--- src/rtl/dsp_mem_stage_if.sv ---
// Bundle of the execute-side handshake, SRAM bank bus and register-file
// write-back port of the DSP memory/write-back stage.
interface dsp_mem_stage_if #(
    parameter int DATA_W = 16,
    parameter int ADDR_W = 10,
    parameter int BANKS  = 2,
    parameter int REG_W  = 4
);
    // Execute side
    logic                    in_valid;
    logic                    in_ready;
    logic [2:0]              mem_mode;
    logic [DATA_W-1:0]       data_s1;
    logic [DATA_W-1:0]       data_s2;
    logic [DATA_W-1:0]       alu_result;
    logic                    wb_en_in;
    logic [REG_W-1:0]        wb_reg_in;

    // SRAM banks
    logic [ADDR_W-1:0]       mem_addr;
    logic [BANKS-1:0]        mem_rd_en;
    logic [BANKS-1:0]        mem_wr_en;
    logic [DATA_W-1:0]       mem_wdata;
    logic [BANKS*DATA_W-1:0] mem_rdata;

    // Register-file write-back
    logic                    wb_valid;
    logic [REG_W-1:0]        wb_reg;
    logic [DATA_W-1:0]       wb_data;
    logic                    mode_err;

    // The memory stage itself
    modport slave (
        input  in_valid, mem_mode, data_s1, data_s2, alu_result,
               wb_en_in, wb_reg_in, mem_rdata,
        output in_ready, mem_addr, mem_rd_en, mem_wr_en, mem_wdata,
               wb_valid, wb_reg, wb_data, mode_err
    );

    // Whoever drives execute requests and owns the SRAM banks
    modport master (
        output in_valid, mem_mode, data_s1, data_s2, alu_result,
               wb_en_in, wb_reg_in, mem_rdata,
        input  in_ready, mem_addr, mem_rd_en, mem_wr_en, mem_wdata,
               wb_valid, wb_reg, wb_data, mode_err
    );
endinterface

--- src/rtl/dsp_mem_stage.sv ---
// Memory/write-back stage: decodes the memory mode, steers loads and stores
// to one of BANKS single-port SRAM banks, waits out the SRAM read latency
// and returns a registered, tagged write-back to the register file.
module dsp_mem_stage #(
    parameter int DATA_W = 16,
    parameter int ADDR_W = 10,
    parameter int BANKS  = 2,
    parameter int RD_LAT = 1,
    parameter int REG_W  = 4
) (
    input logic            clk,
    input logic            rst,
    dsp_mem_stage_if.slave bus
);
    localparam int BANK_W = (BANKS > 1) ? $clog2(BANKS) : 1;
    localparam int CNT_W  = 3;

    localparam logic [2:0] MODE_NONE   = 3'd0;
    localparam logic [2:0] MODE_LD     = 3'd1;
    localparam logic [2:0] MODE_ST     = 3'd2;
    localparam logic [2:0] MODE_LD_IMM = 3'd3;

    typedef enum logic {IDLE, LD_WAIT} state_t;

    state_t            state;
    logic [CNT_W-1:0]  count;
    logic [BANK_W-1:0] ld_bank;
    logic [REG_W-1:0]  ld_reg;
    logic [BANK_W-1:0] bank_sel;
    logic              accept;
    logic [DATA_W-1:0] ld_rdata;

    // Upper address bits pick the bank; a single bank needs no select bits
    generate
        if (BANKS == 1) begin : g_one_bank
            assign bank_sel = '0;
        end else begin : g_multi_bank
            assign bank_sel = bus.data_s1[DATA_W-1 -: BANK_W];
        end
    endgenerate

    assign accept        = bus.in_valid && (state == IDLE);
    assign bus.in_ready  = (state == IDLE);
    assign bus.mem_addr  = bus.data_s1[ADDR_W-1:0];
    assign bus.mem_wdata = bus.data_s2;
    assign ld_rdata      = bus.mem_rdata[int'(ld_bank) * DATA_W +: DATA_W];

    // One-hot bank strobes, only in the cycle an instruction is accepted
    always_comb begin
        bus.mem_rd_en = '0;
        bus.mem_wr_en = '0;
        if (accept && (bus.mem_mode == MODE_LD)) begin
            bus.mem_rd_en[bank_sel] = 1'b1;
        end
        if (accept && (bus.mem_mode == MODE_ST)) begin
            bus.mem_wr_en[bank_sel] = 1'b1;
        end
    end

    // Stage control: immediate write-backs from IDLE, latency countdown for loads
    always_ff @(posedge clk or posedge rst) begin
        if (rst) begin
            state        <= IDLE;
            count        <= '0;
            ld_bank      <= '0;
            ld_reg       <= '0;
            bus.wb_valid <= 1'b0;
            bus.wb_data  <= '0;
            bus.wb_reg   <= '0;
            bus.mode_err <= 1'b0;
        end else begin
            bus.wb_valid <= 1'b0;
            case (state)
                IDLE: begin
                    if (bus.in_valid) begin
                        case (bus.mem_mode)
                            MODE_NONE: begin
                                if (bus.wb_en_in) begin
                                    bus.wb_valid <= 1'b1;
                                    bus.wb_data  <= bus.alu_result;
                                    bus.wb_reg   <= bus.wb_reg_in;
                                end
                            end
                            MODE_LD_IMM: begin
                                bus.wb_valid <= 1'b1;
                                bus.wb_data  <= bus.data_s1;
                                bus.wb_reg   <= bus.wb_reg_in;
                            end
                            MODE_ST: begin
                            end
                            MODE_LD: begin
                                ld_bank <= bank_sel;
                                ld_reg  <= bus.wb_reg_in;
                                count   <= CNT_W'(RD_LAT);
                                state   <= LD_WAIT;
                            end
                            default: begin
                                bus.mode_err <= 1'b1;
                            end
                        endcase
                    end
                end
                LD_WAIT: begin
                    count <= count - 1'b1;
                    if (count == CNT_W'(1)) begin
                        bus.wb_valid <= 1'b1;
                        bus.wb_data  <= ld_rdata;
                        bus.wb_reg   <= ld_reg;
                        state        <= IDLE;
                    end
                end
                default: begin
                    state <= IDLE;
                end
            endcase
        end
    end
endmodule
--- src/flat_wrapper.sv ---
// flat-port wrapper written by rule: the top's interface ports become plain ports
module dsp_mem_stage_flat 
#(
    parameter int DATA_W = 16,
    parameter int ADDR_W = 10,
    parameter int BANKS  = 2,
    parameter int RD_LAT = 1,
    parameter int REG_W  = 4
)
  (clk, rst, bus_in_valid, bus_mem_mode, bus_data_s1, bus_data_s2, bus_alu_result, bus_wb_en_in, bus_wb_reg_in, bus_mem_rdata, bus_in_ready, bus_mem_addr, bus_mem_rd_en, bus_mem_wr_en, bus_mem_wdata, bus_wb_valid, bus_wb_reg, bus_wb_data, bus_mode_err);
  dsp_mem_stage_if #(.DATA_W(DATA_W), .ADDR_W(ADDR_W), .BANKS(BANKS), .REG_W(REG_W)) bus_i ();
  input logic clk;
  input logic rst;
  input wire logic [$bits(bus_i.in_valid)-1:0] bus_in_valid;
  input wire logic [$bits(bus_i.mem_mode)-1:0] bus_mem_mode;
  input wire logic [$bits(bus_i.data_s1)-1:0] bus_data_s1;
  input wire logic [$bits(bus_i.data_s2)-1:0] bus_data_s2;
  input wire logic [$bits(bus_i.alu_result)-1:0] bus_alu_result;
  input wire logic [$bits(bus_i.wb_en_in)-1:0] bus_wb_en_in;
  input wire logic [$bits(bus_i.wb_reg_in)-1:0] bus_wb_reg_in;
  input wire logic [$bits(bus_i.mem_rdata)-1:0] bus_mem_rdata;
  output wire logic [$bits(bus_i.in_ready)-1:0] bus_in_ready;
  output wire logic [$bits(bus_i.mem_addr)-1:0] bus_mem_addr;
  output wire logic [$bits(bus_i.mem_rd_en)-1:0] bus_mem_rd_en;
  output wire logic [$bits(bus_i.mem_wr_en)-1:0] bus_mem_wr_en;
  output wire logic [$bits(bus_i.mem_wdata)-1:0] bus_mem_wdata;
  output wire logic [$bits(bus_i.wb_valid)-1:0] bus_wb_valid;
  output wire logic [$bits(bus_i.wb_reg)-1:0] bus_wb_reg;
  output wire logic [$bits(bus_i.wb_data)-1:0] bus_wb_data;
  output wire logic [$bits(bus_i.mode_err)-1:0] bus_mode_err;
  assign bus_i.in_valid = bus_in_valid;
  assign bus_i.mem_mode = bus_mem_mode;
  assign bus_i.data_s1 = bus_data_s1;
  assign bus_i.data_s2 = bus_data_s2;
  assign bus_i.alu_result = bus_alu_result;
  assign bus_i.wb_en_in = bus_wb_en_in;
  assign bus_i.wb_reg_in = bus_wb_reg_in;
  assign bus_i.mem_rdata = bus_mem_rdata;
  assign bus_in_ready = bus_i.in_ready;
  assign bus_mem_addr = bus_i.mem_addr;
  assign bus_mem_rd_en = bus_i.mem_rd_en;
  assign bus_mem_wr_en = bus_i.mem_wr_en;
  assign bus_mem_wdata = bus_i.mem_wdata;
  assign bus_wb_valid = bus_i.wb_valid;
  assign bus_wb_reg = bus_i.wb_reg;
  assign bus_wb_data = bus_i.wb_data;
  assign bus_mode_err = bus_i.mode_err;
  dsp_mem_stage #(.DATA_W(DATA_W), .ADDR_W(ADDR_W), .BANKS(BANKS), .RD_LAT(RD_LAT), .REG_W(REG_W)) u_core (.clk(clk), .rst(rst), .bus(bus_i));
endmodule
--- config.mk ---
export PLATFORM = asap7
export DESIGN_NAME = dsp_mem_stage_flat
export DESIGN_NICKNAME = d
export VERILOG_FILES = /design/src/rtl/dsp_mem_stage_if.sv /design/src/rtl/dsp_mem_stage.sv /design/src/flat_wrapper.sv
export SDC_FILE = /design/constraint.sdc
export NUM_CORES = 1
export LEC_CHECK = 0
export BUFFER_PORTS_ARGS = -buffer_cell BUFx2_ASAP7_75t_R
export CAP_MARGIN = 10
export CORE_ASPECT_RATIO = 1.5
export CORE_MARGIN = 1.2
export CORE_UTILIZATION = 47
export CORNER = TC
export CTS_CLUSTER_DIAMETER = 15
export DETAILED_ROUTE_END_ITERATION = 8
export PLACE_DENSITY = 0.88
export SLEW_MARGIN = 15
export SYNTH_ARGS = -nofsm -noshare
export SYNTH_HDL_FRONTEND = slang
export SYNTH_SLANG_ARGS = --single-unit
--- constraint.sdc ---
# times in ps, capacitances in fF
create_clock -name clk -period 270 [get_ports clk]
set_input_delay 54 -clock clk [delete_from_list [all_inputs] [get_ports clk]]
set_output_delay 54 -clock clk [all_outputs]
set_load 0.5 [all_outputs]
### Yosys cells after proc, flatten, opt, wreduce, memory -nomap -nowiden

Index checks and enable logic that the tools add are counted.

* flip-flop bits (word level): 31
* input bits: 91
* output and inout bits: 53
* logic and storage cells: 59

* $add $sub $neg: 1
* magnitude comparators: 2
* equal/unequal tests: 9
* shift-type cells: 1
* multiplexer cells: 26
* bitwise operators: 2
* reductions and logical operators: 10

Operators with widths (count)
* 16-bit one-hot mux with 2 select lines: 2
* 16-bit two-way mux: 3
* 32-bit by 6-bit variable part select with 16-bit output: 1
* 4-bit one-hot mux with 2 select lines: 2
* 4-bit two-way mux: 3
* 1-bit two-way mux: 7
* 3-bit by 1-bit equality test with 1-bit output (second input constant): 2
* 3-bit by 2-bit equality test with 1-bit output (second input constant): 2
* 3-bit two-way mux: 2
* 1-bit one-hot mux with 2 select lines: 3
* 3-bit one-hot mux with 2 select lines: 1
* 3-bit AND reduction: 2
* 1-bit logical AND: 4
* 2-bit two-way mux: 2
* 2-bit inequality test (second input constant): 2
* 4-bit AND reduction: 1
* 4-bit OR reduction: 1
* 3-bit logical NOT: 1
* 3-bit by 1-bit inequality test with 1-bit output (second input constant): 1
* 3-bit inequality test (second input constant): 1
* 3-bit by 1-bit subtractor with 3-bit output (second input constant): 1
* 1-bit by 2-bit less-than comparator with 1-bit output (second input constant): 1
* 2-bit by 1-bit inequality test with 1-bit output (second input constant): 1
* 1-bit inverter: 2
* other kinds (3): 3

### Logic depth before layout (Yosys ltp)

Gate-level depths: netlist (run 1).

* depth after elaboration: 5
* mapped depth: 7
* depth with buffers taken out: 4

### Least setup slack after synthesis (run 1)

OpenSTA, ideal clock, no wires.

* path kind: register -> output
* from: register u_core.state
* to: output bus_mem_wr_en[0]
* arrival time: 195.7 ps
* data required time: 216.0 ps
* path slack: 20.3 ps
* stages on the path, launching flop included: 7
* buffers on the path: 2
* cells stage by stage: DFFASRHQNx1 BUFx6f NAND2x1 OR2x2 BUFx2 INVx1 AND4x1

* word-level cells in the longest chain between the ends: 4

RTL lines
* from (decl): RTL line dsp_mem_stage.sv:25 `state_t state;`
* from (signal assigned): RTL line dsp_mem_stage.sv:63 `state <= IDLE;`
* from (signal assigned): RTL line dsp_mem_stage.sv:95 `state <= LD_WAIT;`
* from (signal assigned): RTL line dsp_mem_stage.sv:109 `state <= IDLE;`
* 1-bit inverter (no line)
* 1-bit logical AND: RTL line dsp_mem_stage.sv:42 `assign accept = bus.in_valid && (state == IDLE);`
* 1-bit logical AND: RTL line dsp_mem_stage.sv:55 `if (accept && (bus.mem_mode == MODE_ST)) begin`
* 2-bit two-way mux: RTL line dsp_mem_stage.sv:55
* to (decl): RTL line flat_wrapper.sv:25 `output wire logic [$bits(bus_i.mem_wr_en)-1:0] bus_mem_wr_en;`

No other way between the ends.

### Worst setup path after layout (run 1)

* from: register u_core.state
* to: output bus_mem_wr_en[1]

Same word-level chain as after synthesis.

==> results of run 1 <==
layout make-up:
cell class	count	area, sq um
inverters	37	1.66
multi-input cells	146	17.2
repair buffers	130	9.93
clock buffers	7	0.744
tie cells	31	1.36
flip-flops and latches	31	11.8
well taps	76	2.22
fillers	382	26.1
final timing paths:
path	startpoint	to	slack, ps	cells past startpoint
min in group asynchronous	rst	u_core.bus.wb_data[13]$_DFFE_PP0P_	29	3
worst min register to register	u_core.bus.mode_err$_DFFE_PP0P_	u_core.bus.mode_err$_DFFE_PP0P_	56	1
worst min-delay path	bus_wb_reg_in[2]	u_core.bus.wb_reg[2]$_DFFE_PP0P_	21	3
worst max-delay path	u_core.state$_DFF_PP0_	bus_mem_wr_en[1]	-7	5
worst max register to register	u_core.state$_DFF_PP0_	u_core.bus.wb_data[10]$_DFFE_PP0P_	8	5
max in group asynchronous	rst	u_core.count[0]$_DFFE_PP0P_	202	3
power breakdown:
group          internal [mW]  switching (mW)  total, mW
clock network         0.0466          0.0458     0.0924
logic                  0.297           0.235      0.532
registers              0.226          0.0305      0.257
total                  0.570           0.311      0.881
worst reg2reg max path, delay by kind of cell (launching register included):
family	cells	stage delay (ps)
AO/OA/AOI/OAI	2	47
flip-flops	1	70
buffers and inverters	2	62
AND/OR/NAND/NOR	1	69
cell usage in the layout, fill, tap and decap left out:
cell type | netlist | final
NOR2x1 | 2 | 2
AO21x1 | 4 | 4
BUFx6f | 3 | 2
AND4x1 | 4 | 4
AOI21x1 | 5 | 5
AO211x2 | 15 | 15
OA211x2 | 37 | 37
INVx2 | 2 | 3
AND2x2 | 15 | 15
TIEHIx1 | 1 | 31
OAI21x1 | 7 | 7
INVx1 | 35 | 34
AO21x2 | 15 | 15
DFFASRHQNx1 | 31 | 31
AND3x1 | 2 | 2
AOI211x1 | 1 | 1
BUFx10 | 0 | 1
BUFx8 | 0 | 1
OR4x2 | 1 | 1
OR4x1 | 16 | 16
OA21x2 | 8 | 8
NAND2x2 | 1 | 1
BUFx2 | 38 | 112
OR2x2 | 2 | 2
NAND2x1 | 10 | 10
BUFx3 | 6 | 21
OR3x1 | 1 | 1
layer usage:
layer | global-route usage (%) | wire length [um] | share of wire [%]
M2 | 13.9 | 239 | 27
M3 | 20.8 | 480 | 54
M4 | 2.40 | 69 | 7.7
M5 | 6.43 | 106 | 12
M6 | 0.158 | 0 | 0
M7 | 0 | 0 | 0
per-stage QoR:
step / total power, mW / cells / TNS [ps] / cell area, sq um
after floorplan: 0.686 / 292 / 0 / 35.7
after global placement: 0.775 / 445 / 0 / 43.5
after detailed placement: 0.782 / 445 / 0 / 43.5
after CTS: 0.880 / 456 / -15.6 / 44.7
after global routing: 0.912 / 458 / -40.6 / 44.8
final: 0.881 / 458 / -16.9 / 44.8
cells by family after synthesis:
family          count (synthesis)
compound gates                 92
buf+inv                        84
flops                          31
other cells                     1
simple gates                   54
timing repair:
item | 4_1_cts | 5_1_grt
endpoints found under the hold margin | 0 | 0
pin swaps | 4 | 5
setup buffers | 4 | 2
gates resized for setup | 5 | 0
setup endpoints to repair | 4 | 20
==> flow_summary.ini, run 1 <==
[outcome]
status = finished, violations left
violations = negative setup slack

[worst_hold_path]
hp-class = in2reg

[worst_setup_path]
slowest_delay_ps = 68
path_cells = NAND2x1, OR2x2, INVx2, AND4x1, BUFx3
cp_max_fo = 3
critical_path_buf_inv_count = 2
critPathSlowestCell = DFFASRHQNx1
cp.arrival_ps = 223
worst_ep_required_time_ps = 216
cp-end-kind = primary output
crit_family = simple AND/OR/NAND/NOR gates
crit_path_start_kind = register
crit_type = reg2out

[clock_network]
cts_buffers = 5
clock-sinks = 31
cts_hold_buf = 0
cts_root_buf = BUFx2
cts.path.max_buffers = 2
clk_pin_slew_ps = 31
clkLatencyLatePin_ps = 50
htreeDepth = 2
cts_tree = done

[yosys]
yosysSeqAreaShare_pct = 34.2
syn_inst = 262
synth_xor_area_share_pct = 0
synth_cell_types = 25
synth_common_cells = 38 x BUFx2, 37 x OA211x2, 35 x INVx1
synth_area_leaders = DFFASRHQNx1 34%, OA211x2 13%, AO211x2 10%
synth_area_sq_um = 34.4
yosys_register_bits = 31
synth_top_area_cell = DFFASRHQNx1
synthAdderAreaFrac_pct = 0
synth-main-ff-cell = DFFASRHQNx1
synth_area_per_cell_sq_um = 0.131
yosysMostFrequentCell = BUFx2
synth_comb_area_leader = compound AO/OA/AOI/OAI gates
yosys.area.top_type_share_pct = 34.2
synth_compound_area_share_pct = 35.2
synth-simple-area-share_pct = 14.8
async_flop_share_pct = 100
yosys_warnings = 1

[global_routing]
grt_overflow_total = 0
track_usage_pct = 9.00
grt_pass1_wl_mm = 1.36
grt_max_degree = 32
grt_pass1_vias = 2951

[final_layout]
drive_gt1_share_pct = 61.3
diodes = 0
largest_reg_flops = 16
syn_to_final_growth_pct = 30.5
final_nets = 473
fin_util_pct = 63.2

[timing]
maxSlewViolCount = 0
hold_violations = 0
post-route-min-period_ps = 277
max_freq_mhz = 3610
fin_hold_ws_ps = 20.7
worst_pin_slew_ps = 107
finClkSkew_ps = 2.99
setup_ws_ps = -6.78
setup_viol = 4
max-slew-margin-rel_pct = 66.7
rsz0062_at_grt = true
finalCritPeriodShare_pct = 103

[die]
die_h_um = 12.9
pin_count = 144
start_util_pct = 48.5
coreArea_sq_um = 70.9
die-area_sq_um = 121
row_count = 38
die_w_um = 9.38

[routing]
drc = 0
viasPerCell = 6.42
wl_per_cell_um = 1.96
num_vias = 2939
dr.pass1.iters = 4
drt-initial-drc-count = 68
drt_wl_total_um = 896
detail-route-antenna-nets = 0

[power_and_ir_drop]
p_per_area_mw_per_mm2 = 19600
leakagePower_nw = 32.1
peakVddDrop_mv = 5.03

[place]
place_hpwl_um = 739
place_ws_ps = 11.1
port_buffers = 111
place.gp.congestion = 0.531

[flow_run]
maxCapViolCount = 0
Power figures use the tool's default switching activity.
==> run 2, diff against run 1 <==
--- a/config.mk
+++ b/config.mk
@@ -7,7 +7,7 @@
 export LEC_CHECK = 0
 export BUFFER_PORTS_ARGS = -buffer_cell BUFx2_ASAP7_75t_R
 export CAP_MARGIN = 10
-export CORE_ASPECT_RATIO = 1.5
+export CORE_ASPECT_RATIO = 0.8
 export CORE_MARGIN = 1.2
 export CORE_UTILIZATION = 47
 export CORNER = TC
==> run 2 against run 1 <==
Total power rose by 0.57%. Non-clock buffer count down 3. Sequential power is essentially flat. Core utilization grew 0.50 points. Maximum frequency is 1.4% higher. Largest cell class unchanged. The run still ends with negative setup slack unresolved. Critical path depth is the same. Design area is 1.5% lower. Clock-buffer cell count is the same.
==> flow_summary.ini, run 2 (synthesis results as in run 1) <==
[clock_network]
clock-sinks = 31
htreeDepth = 2
cts_buffers = 5
cts_root_buf = BUFx2
clkLatencyLatePin_ps = 51
cts_tree = done
clk_pin_slew_ps = 29
cts.path.max_buffers = 2

[worst_setup_path]
rr_endpoint = u_core.bus.wb_data[10]$_DFFE_PP0P_
endpoint = bus_mem_wr_en[1]
rr_startpoint = u_core.state$_DFF_PP0_
crit_type = reg2out
r2r_cells = 5
worst_ep_required_time_ps = 216
rrSetupSlack_ps = 18
cp-end-kind = primary output
cp.depth = 5
critPathSlowestCell = DFFASRHQNx1
crit_family = simple AND/OR/NAND/NOR gates
critical_path.startpoint = u_core.state$_DFF_PP0_
cp_max_fo = 3
slowest_delay_ps = 66
cp.arrival_ps = 219
crit_path_start_kind = register
path_cells = NAND2x1, OR2x2, INVx2, AND4x1, BUFx3
critical_path_buf_inv_count = 2

[final_layout]
n_fill_cell = 373
final_nets = 471
drive_gt1_share_pct = 60.8
multi_input_area_sq_um = 17.3
syn_to_final_growth_pct = 28.5
final_common_cell = BUFx2
seqCellArea_sq_um = 11.8
diodes = 0
stdcell_count = 434
largest_reg_flops = 16
final_cell_mix = 112 x BUFx2, 37 x OA211x2, 34 x INVx1

[routing]
drt-initial-drc-count = 50
drc = 0
drt_wl_total_um = 878
num_vias = 2969
wl_per_cell_um = 2.02
dr.pass1.iters = 4
detail-route-antenna-nets = 0
viasPerCell = 6.84

[global_routing]
grt_pass1_vias = 2732
track_usage_pct = 8.59
grt_overflow_total = 0
grt_pass1_wl_mm = 1.31
grt_max_degree = 23

[die]
die-area_sq_um = 120
die_w_um = 12.0
pin_count = 144
start_util_pct = 49.6
die_h_um = 10.0
coreArea_sq_um = 69.3
row_count = 27

[outcome]
violations = negative setup slack
status = finished, violations left

[timing]
post-route-min-period_ps = 273
max-slew-margin-rel_pct = 59.8
hold_violations = 0
rsz0062_at_grt = true
max_freq_mhz = 3660
maxSlewViolCount = 0
setup_ws_ps = -3.00
setup_viol = 3
finClkSkew_ps = 4.44
fin_tns_setup_ps = -6.84
finalCritPeriodShare_pct = 101
worst_pin_slew_ps = 129

[power_and_ir_drop]
peakVddDrop_mv = 5.31
p_per_area_mw_per_mm2 = 20100
leakagePower_nw = 32.0

[place]
dp_cells = 423
port_buffers = 111
place_hpwl_um = 692
place.gp.congestion = 0.541

[flow_run]
maxCapViolCount = 0

[worst_hold_path]
hp-class = in2reg
run 2: changes by cell type in the layout (fill, tap and decap cells not counted):
cell and delta:
BUFx3 -5, OR4x1 +1, BUFx6f +2
run 2: final cells by class:
type	instances	area share (%)
inverter	37	3.76
clock buffer	7	1.68
tie	31	3.07
timing repair buffer	127	22.2
tap	54	3.57
multi-input combinational	147	39.2
sequential	31	26.6
run 2: worst min-delay path by stage:
stage | endpoint | from | slack, ps | depth (start not counted)
floorplan | u_core.bus.mode_err$_DFFE_PP0P_ | u_core.bus.mode_err$_DFFE_PP0P_ | 54 | 1
global placement | u_core.bus.mode_err$_DFFE_PP0P_ | u_core.bus.mode_err$_DFFE_PP0P_ | 57 | 1
detailed placement | u_core.bus.mode_err$_DFFE_PP0P_ | u_core.bus.mode_err$_DFFE_PP0P_ | 57 | 1
CTS | u_core.bus.wb_reg[2]$_DFFE_PP0P_ | bus_wb_reg_in[2] | 23 | 3
global route | u_core.bus.wb_reg[2]$_DFFE_PP0P_ | bus_wb_reg_in[2] | 20 | 3
finish | u_core.bus.wb_reg[3]$_DFFE_PP0P_ | bus_wb_reg_in[3] | 23 | 3
run 2: stage by stage:
stage / util [%] / total power, mW / area (sq um) / setup WS (ps) / hold slack, ps
6_report: 63.7 / 0.886 / 44.2 / -3.00 / 23.4
5_1_grt: 63.7 / 0.919 / 44.2 / -12.3 / 20.3
4_1_cts: 63.6 / 0.882 / 44.1 / -5.51 / 23.3
3_5_place_dp: 62.0 / 0.788 / 43.0 / 5.27 / 56.7
3_3_place_gp: 62.0 / 0.780 / 43.0 / 10.5 / 56.8
2_1_floorplan: - / 0.686 / 35.7 / 20.3 / 53.7
run 2: power by group:
group          leakage [nW]  switching [mW]  internal (mW)
Combinational          25.6           0.242          0.294
Sequential             5.49          0.0314          0.226
Clock                 0.887          0.0459         0.0466
run 2: repair_timing:
item	CTS	global route
cloned	0	1
setup endpoints to repair	4	20
pin swaps	5	4
hold buffers	0	0
resized for setup	5	0
setup buffers	3	0
run 2: layer usage:
metal  vias up  wire (um)  global-route usage (%)
M7           -          0                       0
M6           0          1                   0.220
M5           8         67                    4.10
M4          87        126                    3.21
M3         267        372                    15.7
M2        1510        310                    19.1
M1        1097          -                       -
run 2: worst reg2reg max path, delay by kind of cell (launching register included):
kind / cells / stage delay (ps)
flip-flops: 1 / 66
AO/OA/AOI/OAI: 3 / 121
buffers and inverters: 2 / 62
